--- src/rtl/sseg_mux_ctrl_if.sv ---
// Signal bundle between a value source and the multiplexed seven-segment
// controller.
//   value/dp_in/load   : hex nibbles and decimal points, captured on load
//   digit_en/blank_lz  : live per-digit enables and leading-zero blanking
//   brightness         : PWM duty, all-ones = always on
//   sseg_anode/cathode : active-low display pins
//   digit_idx          : digit currently scanned
//   frame_tick         : one-cycle pulse at each frame start
// master = value source side, slave = controller side.
interface sseg_mux_ctrl_if #(
  parameter int NUM_DIGITS = 8,
  parameter int BRIGHT_W   = 4
) ();
  localparam int IDX_W = $clog2(NUM_DIGITS);

  logic [4*NUM_DIGITS-1:0] value;
  logic [NUM_DIGITS-1:0]   dp_in;
  logic                    load;
  logic [NUM_DIGITS-1:0]   digit_en;
  logic                    blank_lz;
  logic [BRIGHT_W-1:0]     brightness;
  logic [NUM_DIGITS-1:0]   sseg_anode;
  logic [7:0]              sseg_cathode;
  logic [IDX_W-1:0]        digit_idx;
  logic                    frame_tick;

  modport master (
    output value, dp_in, load, digit_en, blank_lz, brightness,
    input  sseg_anode, sseg_cathode, digit_idx, frame_tick
  );

  modport slave (
    input  value, dp_in, load, digit_en, blank_lz, brightness,
    output sseg_anode, sseg_cathode, digit_idx, frame_tick
  );
endinterface

--- src/rtl/sseg_mux_ctrl.sv ---
// Parametrised N-digit multiplexed seven-segment display controller.
// Scans one digit per CLK_DIV-cycle slot with hex decode, per-digit decimal
// points and enables, leading-zero blanking, PWM brightness, anti-ghosting
// dead time and frame-synchronous (tear-free) value updates.
// Ports:
//   clk   : system clock
//   reset : asynchronous, active-high
//   bus   : sseg_mux_ctrl_if slave modport (inputs, anode/cathode outputs,
//           digit_idx, frame_tick)
module sseg_mux_ctrl #(
  parameter int NUM_DIGITS  = 8,
  parameter int CLK_DIV     = 5000,
  parameter int DEAD_CYCLES = 50,
  parameter int BRIGHT_W    = 4
) (
  input  logic            clk,
  input  logic            reset,
  sseg_mux_ctrl_if.slave  bus
);
  localparam int PH_W  = $clog2(CLK_DIV);
  localparam int IDX_W = $clog2(NUM_DIGITS);
  localparam int VAL_W = 4 * NUM_DIGITS;

  localparam logic [PH_W-1:0]  PHASE_LAST = PH_W'(CLK_DIV - 1);
  localparam logic [PH_W-1:0]  DEAD_END   = PH_W'(DEAD_CYCLES);
  localparam logic [IDX_W-1:0] IDX_LAST   = IDX_W'(NUM_DIGITS - 1);

  logic [PH_W-1:0]       phase;
  logic [IDX_W-1:0]      digit_idx;
  logic [BRIGHT_W-1:0]   pwm_cnt;
  logic                  frame_tick;
  logic [VAL_W-1:0]      stage_val, shadow_val;
  logic [NUM_DIGITS-1:0] stage_dp, shadow_dp;
  logic                  pending;
  logic [NUM_DIGITS-1:0] anode;
  logic [7:0]            cathode;

  logic                  slot_end, frame_end;
  logic [3:0]            cur_nib;
  logic                  cur_dp, cur_blank;
  logic [6:0]            cur_seg;
  logic [NUM_DIGITS-1:0] lead_zero;
  logic                  zero_above;
  logic [NUM_DIGITS-1:0] anode_next;

  function automatic logic [6:0] hex7(input logic [3:0] n);
    case (n)
      4'h0: hex7 = 7'h40;
      4'h1: hex7 = 7'h79;
      4'h2: hex7 = 7'h24;
      4'h3: hex7 = 7'h30;
      4'h4: hex7 = 7'h19;
      4'h5: hex7 = 7'h12;
      4'h6: hex7 = 7'h02;
      4'h7: hex7 = 7'h78;
      4'h8: hex7 = 7'h00;
      4'h9: hex7 = 7'h10;
      4'hA: hex7 = 7'h08;
      4'hB: hex7 = 7'h03;
      4'hC: hex7 = 7'h46;
      4'hD: hex7 = 7'h21;
      4'hE: hex7 = 7'h06;
      default: hex7 = 7'h0E;
    endcase
  endfunction

  assign slot_end  = (phase == PHASE_LAST);
  assign frame_end = slot_end && (digit_idx == IDX_LAST);

  // lead_zero[d]: shadow nibbles NUM_DIGITS-1 down to d are all zero.
  always_comb begin
    lead_zero  = '0;
    zero_above = 1'b1;
    for (int unsigned i = 0; i < NUM_DIGITS; i++) begin
      zero_above = zero_above && (shadow_val[4*(NUM_DIGITS-1-i) +: 4] == 4'h0);
      lead_zero[NUM_DIGITS-1-i] = zero_above;
    end
  end

  always_comb begin
    cur_nib    = '0;
    cur_dp     = 1'b0;
    cur_blank  = 1'b0;
    anode_next = '1;
    for (int unsigned d = 0; d < NUM_DIGITS; d++) begin
      if (digit_idx == IDX_W'(d)) begin
        cur_nib   = shadow_val[4*d +: 4];
        cur_dp    = shadow_dp[d];
        cur_blank = bus.blank_lz && lead_zero[d] && (d != 0);
        if (bus.digit_en[d] && (phase >= DEAD_END) && (pwm_cnt <= bus.brightness))
          anode_next[d] = 1'b0;
      end
    end
    cur_seg = cur_blank ? 7'h7F : hex7(cur_nib);
  end

  always_ff @(posedge clk or posedge reset) begin
    if (reset) begin
      phase      <= '0;
      digit_idx  <= '0;
      pwm_cnt    <= '0;
      frame_tick <= 1'b0;
      stage_val  <= '0;
      stage_dp   <= '0;
      shadow_val <= '0;
      shadow_dp  <= '0;
      pending    <= 1'b0;
      anode      <= '1;
      cathode    <= '1;
    end else begin
      phase      <= slot_end ? '0 : phase + 1'b1;
      pwm_cnt    <= pwm_cnt + 1'b1;
      frame_tick <= frame_end;
      if (slot_end)
        digit_idx <= (digit_idx == IDX_LAST) ? '0 : digit_idx + 1'b1;

      if (bus.load) begin
        stage_val <= bus.value;
        stage_dp  <= bus.dp_in;
      end

      // A load coinciding with the frame boundary bypasses staging so it
      // lands in the frame that is just starting.
      if (frame_end) begin
        pending <= 1'b0;
        if (bus.load) begin
          shadow_val <= bus.value;
          shadow_dp  <= bus.dp_in;
        end else if (pending) begin
          shadow_val <= stage_val;
          shadow_dp  <= stage_dp;
        end
      end else if (bus.load) begin
        pending <= 1'b1;
      end

      anode   <= anode_next;
      cathode <= {~cur_dp, cur_seg};
    end
  end

  assign bus.sseg_anode   = anode;
  assign bus.sseg_cathode = cathode;
  assign bus.digit_idx    = digit_idx;
  assign bus.frame_tick   = frame_tick;
endmodule

--- src/flat_wrapper.sv ---
// flat-port wrapper written by rule: the top's interface ports become plain ports
module sseg_mux_ctrl_flat 
#(
  parameter int NUM_DIGITS  = 8,
  parameter int CLK_DIV     = 5000,
  parameter int DEAD_CYCLES = 50,
  parameter int BRIGHT_W    = 4
)
  (clk, reset, bus_value, bus_dp_in, bus_load, bus_digit_en, bus_blank_lz, bus_brightness, bus_sseg_anode, bus_sseg_cathode, bus_digit_idx, bus_frame_tick);
  sseg_mux_ctrl_if #(.NUM_DIGITS(NUM_DIGITS), .BRIGHT_W(BRIGHT_W)) bus_i ();
  input  logic clk;
  input  logic reset;
  input wire logic [$bits(bus_i.value)-1:0] bus_value;
  input wire logic [$bits(bus_i.dp_in)-1:0] bus_dp_in;
  input wire logic [$bits(bus_i.load)-1:0] bus_load;
  input wire logic [$bits(bus_i.digit_en)-1:0] bus_digit_en;
  input wire logic [$bits(bus_i.blank_lz)-1:0] bus_blank_lz;
  input wire logic [$bits(bus_i.brightness)-1:0] bus_brightness;
  output wire logic [$bits(bus_i.sseg_anode)-1:0] bus_sseg_anode;
  output wire logic [$bits(bus_i.sseg_cathode)-1:0] bus_sseg_cathode;
  output wire logic [$bits(bus_i.digit_idx)-1:0] bus_digit_idx;
  output wire logic [$bits(bus_i.frame_tick)-1:0] bus_frame_tick;
  assign bus_i.value = bus_value;
  assign bus_i.dp_in = bus_dp_in;
  assign bus_i.load = bus_load;
  assign bus_i.digit_en = bus_digit_en;
  assign bus_i.blank_lz = bus_blank_lz;
  assign bus_i.brightness = bus_brightness;
  assign bus_sseg_anode = bus_i.sseg_anode;
  assign bus_sseg_cathode = bus_i.sseg_cathode;
  assign bus_digit_idx = bus_i.digit_idx;
  assign bus_frame_tick = bus_i.frame_tick;
  sseg_mux_ctrl #(.NUM_DIGITS(NUM_DIGITS), .CLK_DIV(CLK_DIV), .DEAD_CYCLES(DEAD_CYCLES), .BRIGHT_W(BRIGHT_W)) u_core (.clk(clk), .reset(reset), .bus(bus_i));
endmodule
--- config.mk ---
export PLATFORM = ihp-sg13g2
export DESIGN_NAME = sseg_mux_ctrl_flat
export DESIGN_NICKNAME = d
export VERILOG_FILES = /design/src/rtl/sseg_mux_ctrl_if.sv /design/src/rtl/sseg_mux_ctrl.sv /design/src/flat_wrapper.sv
export SDC_FILE = /design/constraint.sdc
export NUM_CORES = 1
export LEC_CHECK = 0
export BUFFER_PORTS_ARGS = -buffer_cell sg13g2_buf_2
export CORE_UTILIZATION = 50
export DETAILED_ROUTE_END_ITERATION = 6
export PLACE_DENSITY_LB_ADDON = 0.25
export SYNTH_ARGS = -nofsm -noshare
export SYNTH_HDL_FRONTEND = slang
export SYNTH_SLANG_ARGS = --single-unit
--- constraint.sdc ---
create_clock -name clk -period 2.15 [get_ports clk]
set_clock_uncertainty 0.1 [all_clocks]
set_input_delay 0 -clock clk [delete_from_list [all_inputs] [get_ports clk]]
set_output_delay 0 -clock clk [all_outputs]
set_load 0.02 [all_outputs]
Word-level counts from Yosys, hierarchy flattened
Memories as Yosys holds them, arrays and structs flattened.
Index checks and enable logic that the tools add are counted.
W data, S select, Z words.

storage, ports and cells
  register bits after elaboration = 118
  bits in read-only memories = 112
  input bits = 56
  output and inout bits = 20
  logic and storage cells = 115
  memories = 1

cells by class
  add/sub/neg operators = 3
  $lt $le $gt $ge = 2
  eq/ne operators = 8
  multiplexer cells = 48
  bitwise gates (word level) = 1
  reductions and logical operators = 41

memories
  name              words  width  read ports  clocked after Yosys merged registers in  wr ports  line                 text
  (name not given)  16     7      1           0                                        0         sseg_mux_ctrl.sv:47  case (n)

operator list
  cell                     count
  $mux W32                 2
  $mux W1                  33
  $mux W4                  8
  $logic_and A1 B1 Y1      30
  $logic_not A4 Y1         7
  $mux W8                  2
  $add A13 B1 Y13 const B  1
  $eq A13 B13 Y1 const B   1
  $ge A13 B6 Y1 const B    1
  $mux W13                 1
  $eq A3 B3 Y1 const B     4
  $mux W7                  1
  $eq A3 B2 Y1 const B     2
  $add A4 B1 Y4 const B    1
  $le A4 B4 Y1             1
  $reduce_bool A2 Y1       2
  $add A3 B1 Y3 const B    1
  $eq A3 B1 Y1 const B     1
  $logic_not A3 Y1         1
  $mux W3                  1
  $reduce_and A2 Y1        1
  $not A1 Y1               1

Longest topological paths before layout
Gate-level depths: netlist (run 1).

  depth after elaboration = 16
  gate-level depth with buffers = 9
  mapped depth without buffers = 7

Worst setup path after synthesis (run 1)
No wires, ideal clock.

  kind = register to register
  from = register u_core.digit_idx[0], in the netlist u_core.bus.digit_idx[0]
  to = register u_core.cathode[2], in the netlist u_core.bus.sseg_cathode[2]
  library setup time = 0.138 ns
  arrival = 1.201 ns
  path slack = 0.710 ns
  cell stages (with the launch flop) = 9
  cell sequence = dfrbpq_1 -> buf_8 -> mux2_1 -> a221oi_1 -> a21o_1 -> and2_1 -> buf_4 -> mux2_1 -> a221oi_1

on the way
  word-level cells in the longest chain between the ends = 11
  elaborated cells between the ends (all ways) = 25
  classes of those cells = eq/ne: 7; mux: 16; reduce/logical: 1; memory: 1

RTL lines
  what                    line                  text
  start, declared         sseg_mux_ctrl.sv:29   logic [IDX_W-1:0] digit_idx;
  start signal, assigned  sseg_mux_ctrl.sv:115  digit_idx <= (digit_idx == IDX_LAST) ? '0 : digit_idx + 1'b1;
  $logic_not A3 Y1        sseg_mux_ctrl.sv:86   if (digit_idx == IDX_W'(d)) begin
  $mux W4 (8 in a row)    sseg_mux_ctrl.sv:86
  $mem_v2 Z16 W7          n/a
  $mux W7 (*)             sseg_mux_ctrl.sv:94   cur_seg = cur_blank ? 7'h7F : hex7(cur_nib);
  end signal, assigned    sseg_mux_ctrl.sv:138  cathode <= {~cur_dp, cur_seg};
  end, declared           sseg_mux_ctrl.sv:36   logic [7:0] cathode;

Mark *: on every way between the ends. The rest lies on a longest branch, timed or not.
A chain may end at the register's enable or synchronous reset.

Worst setup path after layout (run 1)
  from = register u_core.digit_idx[2], in the netlist u_core.bus.digit_idx[2]
  to = register u_core.cathode[0], in the netlist u_core.bus.sseg_cathode[0]

The elaborated chain is that of the path after synthesis.

==> results of run 1 <==
==> cells in the mapped netlist, types with 5 or more instances <==
master	count	area share (%)
nor2b_1	8	0.75
nor2_1	16	1.2
a21o_1	5	0.66
o21ai_1	5	0.47
nand4_1	5	0.56
buf_8	8	2.0
nand2_1	15	1.1
buf_4	5	0.75
mux2_1	92	17
inv_1	28	1.6
nand3_1	12	1.1
nor4_1	8	0.90
nand2b_1	6	0.56
buf_1	7	0.53
and3_1	8	1.1
a221oi_1	11	1.7
and2_1	9	0.85
xnor2_1	13	2.0
xor2_1	5	0.75
dfrbpq_1	118	60
==> repair_timing <==
| action | CTS | global route |
|---|---|---|
| setup buffers | 0 | 0 |
| hold buffers | 72 | 0 |
| setup endpoints to repair | 0 | 0 |
| hold endpoints to repair | 106 | 0 |
==> sequential cells by signal, indices dropped and copies added (netlist names) <==
signal,count
u_core.shadow_val,32
u_core.stage_val,32
u_core.phase,13
u_core.bus.sseg_anode,8
u_core.bus.sseg_cathode,8
u_core.shadow_dp,8
u_core.stage_dp,8
u_core.pwm_cnt,4
u_core.bus.digit_idx,3
u_core.bus.frame_tick,1
u_core.pending,1
==> kinds of logic after synthesis <==
| family | count (synthesis) |
|---|---|
| and+or+nand+nor | 104 |
| AOI/OAI and AO/OA | 29 |
| muxes | 94 |
| buffers and inverters | 53 |
| DFF | 118 |
| xor gates and xnor gates | 18 |
==> per-layer routing <==
layer | GRT usage, % | wire length [um]
Metal5 | 0 | 4
Metal4 | 0.104 | 309
Metal3 | 12.4 | 7630
Metal2 | 20.0 | 9330
==> path summary, 6_finish.rpt <==
kind	from	endpoint	slack (ns)
max	u_core.bus.digit_idx[2]	u_core.bus.sseg_cathode[0]	0.41
min	bus_value[5]	u_core.stage_val[5]	0.05
max reg2reg	u_core.bus.digit_idx[2]	u_core.bus.sseg_cathode[0]	0.41
min reg2reg	u_core.phase[0]	u_core.phase[0]	0.20
max in group asynchronous	reset	u_core.shadow_dp[6]	1.12
min in group asynchronous	reset	u_core.shadow_val[16]	0.13
==> where the power goes <==
group	internal [mW]	switching, mW
combinational	0.146	0.0867
sequential	3.00	0.0122
clock	1.12	0.665
total	4.27	0.763
==> metrics by stage <==
step | worst slack (ns) | area (um^2) | total power, mW | hold slack [ns] | std cells
floorplan | 0.710 | 9650 | 3.13 | -0.00953 | 416
global placement | 0.559 | 10300 | 3.19 | 0.0614 | 506
detailed placement | 0.462 | 10300 | 3.20 | 0.0606 | 506
CTS | 0.455 | 12400 | 5.04 | 0.0324 | 637
global route | 0.337 | 12400 | 5.19 | 0.0104 | 637
finish | 0.409 | 12400 | 5.03 | 0.0457 | 637
==> area by class of cell <==
| class | count | area [um^2] | share of cell area, % |
|---|---|---|---|
| flip-flops and latches | 118 | 5780 | 46.8 |
| clock inverters | 10 | 54.4 | 0.441 |
| inverters | 29 | 161 | 1.31 |
| multi-input cells | 245 | 3360 | 27.2 |
| repair buffers | 186 | 2140 | 17.4 |
| clock buffers | 49 | 856 | 6.93 |
==> critical path, stage by stage, from the launching register on <==
cell,delay (ns)
dfrbpq_1,0.24
buf_1,0.19
buf_1,0.18
nor2_1,0.08
a221oi_1,0.16
a21o_1,0.14
and2_1,0.19
mux2_1,0.20
a221oi_1,0.12
==> impl_metrics.csv, run 1 <==
group,metric,value,unit
worst_setup_path,cp.arrival,1.91,ns
logic_synthesis,ys_ff_latch,118,
clocking,numCtsBuffers,49,
floorplanning,die_w,174,um
clocking,cts_tree,"done",
clocking,clock_path_buffers,3,
timing,worst_pin_slew,0.378,ns
global_route,grt_start_max_net_pins,17,
worst_setup_path,worst-r2r-cell-count,8,
timing,relSlewSlack,84.9,%
timing,slew_viol_final,0,
logic_synthesis,synth_flop_cell,"dfrbpq_1",
global_route,grt_pass1_vias,4180,
logic_synthesis,synth_comb_area_leader,"multiplexers",
timing,fin_crit_sh,81.0,%
place,hpwl,11900,um
power_and_ir_drop,p_leak,508,nW
logic_synthesis,avgSynthCellArea,23.2,um^2
timing,setup_tns,0,ns
clocking,cts.sinks,118,
clocking,cts-root-buf,"buf_4",
logic_synthesis,synth_xor_xnor_area_share,2.71,%
worst_setup_path,end_kind,"flop",
floorplanning,coreArea,0.0188,mm^2
timing,drv_fanout,1,
layout,nFillCells,856,
logic_synthesis,yosysSeqAreaShare,59.9,%
layout,mostFrequentLayoutCells,"dfrbpq_1 (118), mux2_1 (92), buf_2 (78)",
logic_synthesis,ys_warn_count,1,
worst_setup_path,worstPathRequired,2.32,ns
timing,setup-violations-final,0,
clocking,ctsResizeCount,0,
logic_synthesis,synth_compound_area_share,3.61,%
logic_synthesis,yosysUniqueCellTypes,35,
logic_synthesis,muxShareOfSynthArea,18.1,%
place,gp_congestion,0.515,
timing,max_freq,574,MHz
logic_synthesis,yosys.area_share.simple,10.4,%
timing,grt_setup_unrepaired,"no",
floorplanning,io_pins,76,
worst_hold_path,hold_path.class,"in -> reg",
timing,hold_violations,0,
clocking,worstSkewPairLatency,0.43,ns
floorplanning,dieArea,0.0302,mm^2
routing,drtAntennaViolNets,0,
worst_setup_path,startpoint_type,"flop",
global_route,grt_pass1_wl,27600,um
layout,syn_to_final_growth,28.1,%
routing,drt-wirelength-per-cell,27.1,um
worst_hold_path,hold_depth,3,
layout,layout_commonest_cell,"dfrbpq_1",
floorplanning,start_util,51.3,%
layout,final_core_util,65.7,%
routing,via_per_inst,5.91,
layout,antenna_cells,0,
routing,first_iter_violations,192,
worst_setup_path,path_class,"reg -> reg",
power_and_ir_drop,p_per_area,407,mW/mm^2
logic_synthesis,netlist_instances,416,
worst_setup_path,cp_max_fo,7,
routing,routed_wl,17300,um
run_status,violations,"fanout limit",
logic_synthesis,syn_area,0.00965,mm^2
global_route,grt_usage,7.90,%
place,portBuffers,75,
layout,fin_nets,685,
timing,min_period,1.74,ns
run_status,status,"finished with violations",
floorplanning,die_h,174,um
clocking,cts.clk_slew.worst_paths,0.03,ns
routing,drc,0,
job,drv_cap,0,
routing,drtPass1Iterations,4,
global_route,grt_antenna_before_repair,0,
floorplanning,placementRows,36,
logic_synthesis,synth_fp_nets,472,
power_and_ir_drop,ir_worst_vdd,0.00419,V
routing,num_vias,3766,
clocking,htreeDepth,5,
global_route,grt-ovfl-total,0,
floorplanning,tap_cells,0,
layout,drive_gt1_share,21.7,%
Power figures use the tool's default switching activity.
==> run 2: changes to the inputs <==
==> constraint.sdc (replaced) <==
create_clock -name clk -period 1.4 [get_ports clk]
set_clock_uncertainty 0.1 [all_clocks]
set_input_delay 0 -clock clk [delete_from_list [all_inputs] [get_ports clk]]
set_output_delay 0 -clock clk [all_outputs]
set_load 0.02 [all_outputs]
==> run 2 against run 1 <==
- the run ends with fanout limit, setup timing unresolved
- core utilization grew 4.6 points
- die area is the same
- non-clock buffer count grew 57
- critical path type unchanged
- largest cell class unchanged
- highest routed layer is now Metal4
==> impl_metrics.csv, run 2 (same netlist as run 1, synthesis figures left out) <==
group,metric,value,unit
worst_setup_path,cp_slowest_cell,"dfrbpq_2",
floorplanning,coreArea,0.0188,mm^2
place,portBuffers,75,
power_and_ir_drop,ir_worst_vdd,0.0104,V
clocking,cts.clk_slew.worst_paths,0.04,ns
timing,worst_pin_slew,0.292,ns
worst_setup_path,cp-startpoint,"u_core.bus.digit_idx[0]",
global_route,grt_usage,8.13,%
routing,routed_wl,17700,um
clocking,cts.sinks,118,
timing,relSlewSlack,88.4,%
worst_setup_path,cp.arrival,1.58,ns
worst_setup_path,end_kind,"flop",
place,numPlacedInstances,540,
floorplanning,placementRows,36,
floorplanning,start_util,51.3,%
worst_setup_path,worstPathRequired,1.58,ns
timing,fin_crit_sh,100,%
layout,mostFrequentLayoutCells,"dfrbpq_1 (112), mux2_1 (92), buf_2 (83)",
place,hpwl,12300,um
routing,top_layer,"Metal4",
clocking,worstSkewPairLatency,0.43,ns
routing,num_vias,3934,
routing,first_iter_violations,220,
run_status,status,"finished with violations",
layout,seqCellArea,0.00579,mm^2
global_route,grt_antenna_before_repair,0,
routing,drtAntennaViolNets,0,
layout,top_regs,"u_core.shadow_val (32), u_core.stage_val (32), u_core.phase (13)",
global_route,grt_start_max_net_pins,17,
worst_hold_path,hold_start,"bus_dp_in[6]",
worst_hold_path,hold_path.class,"in -> reg",
layout,fin_nets,742,
place,gp_congestion,0.505,
worst_setup_path,cp_max_fo,8,
timing,drv_fanout,1,
layout,antenna_cells,0,
worst_setup_path,slowest_delay,0.21,ns
timing,fin_ws,-0.00461,ns
routing,via_per_inst,5.67,
worst_setup_path,worstReg2RegStart,"u_core.bus.digit_idx[0]",
power_and_ir_drop,p_per_area,586,mW/mm^2
routing,metal4RoutedLength,494,um
floorplanning,dieArea,0.0302,mm^2
floorplanning,die_h,174,um
layout,final_cells,694,
worst_setup_path,path_cells,"buf_8 > mux2_1 > a221oi_1 > a21o_1 > and2_2 > mux2_1 > a221oi_1",
routing,wl_metal3,7570,um
floorplanning,die_w,174,um
clocking,cts_tree,"done",
layout,drive_gt1_share,25.6,%
routing,drt-wirelength-per-cell,25.6,um
timing,max_freq,712,MHz
layout,syn_to_final_growth,37.0,%
job,drv_cap,0,
timing,hold_violations,0,
layout,nFillCells,788,
timing,min_period,1.40,ns
global_route,grt_pass1_wl,28500,um
clocking,cts-root-buf,"buf_4",
timing,setup_tns,-0.00639,ns
timing,grt_setup_unrepaired,"yes",
run_status,violations,"fanout limit, setup timing",
clocking,htreeDepth,5,
global_route,grt_pass1_vias,4303,
routing,drc,0,
clocking,numCtsBuffers,49,
clocking,clock_path_buffers,3,
worst_setup_path,path_class,"reg -> reg",
routing,wl_metal2,9680,um
power_and_ir_drop,p_leak,473,nW
routing,drtPass1Iterations,4,
worst_setup_path,startpoint_type,"flop",
layout,layout_commonest_cell,"dfrbpq_1",
power_and_ir_drop,total_power,7.75,mW
timing,setup-violations-final,2,
layout,multi_input_area,0.00339,mm^2
global_route,grt-ovfl-total,0,
timing,slew_viol_final,0,
floorplanning,tap_cells,0,
floorplanning,io_pins,76,
==> run 2: what timing repair did <==
| item | CTS | global route |
|---|---|---|
| hold buffers | 76 | 0 |
| hold endpoints to repair | 121 | 0 |
| resized for setup | 25 | 24 |
| pin swaps | 2 | 7 |
| setup buffers | 13 | 7 |
| gates cloned | 0 | 0 |
| endpoints found under the setup margin | 33 | 58 |
==> run 2: through the flow <==
step / hold slack [ns] / worst slack [ns] / cell area (um^2) / utilization [%]
final: 0.0447 / -0.00461 / 13200 / 70.3
after global routing: 0.0134 / -0.123 / 13200 / 70.3
after CTS: 0.00845 / -0.00360 / 13000 / 69.2
after detailed placement: 0.0578 / -0.148 / 10600 / 56.3
after global placement: 0.0625 / 0.0163 / 10600 / 56.2
after floorplan: -0.00953 / -0.0188 / 9660 / -
==> run 2: cell type report <==
type,count,area share [%]
inverters,29,1.25
clock inverters,10,0.412
flip-flops and latches,118,43.8
multi-input cells,245,25.7
clock buffers,49,6.48
repair buffers,243,22.4
==> run 2: layer usage <==
layer | track usage, % | up-vias
Metal1 | - | 2090
Metal4 | 0.0893 | 0
Metal2 | 21.2 | 1795
Metal5 | 0 | -
Metal3 | 12.3 | 49
==> run 2: report_power, final <==
part	switching, mW	internal (mW)	total, mW
combinational	0.135	0.258	0.393
clock	1.01	1.71	2.72
sequential	0.0191	4.61	4.63
total	1.16	6.58	7.75
==> run 2: worst paths after layout <==
| kind | end | slack, ns | depth (start not counted) |
|---|---|---|---|
| worst min-delay path | u_core.stage_dp[6] | 0.04 | 3 |
| max in group asynchronous | u_core.shadow_dp[4] | 0.57 | 5 |
| min in group asynchronous | u_core.stage_val[31] | 0.23 | 4 |
| worst max register to register | u_core.bus.sseg_cathode[2] | -0.005 | 7 |
| worst min register to register | u_core.pwm_cnt[3] | 0.20 | 1 |
| worst max-delay path | u_core.bus.sseg_cathode[2] | -0.005 | 7 |
==> run 2: critical path: cells and delay by family, from the launching register on <==
kind / cells / cell delay [ns]
AO/OA/AOI/OAI: 3 / 0.41
buffers and inverters: 1 / 0.09
flip-flops: 1 / 0.21
multiplexers: 2 / 0.32
AND/OR/NAND/NOR: 1 / 0.13
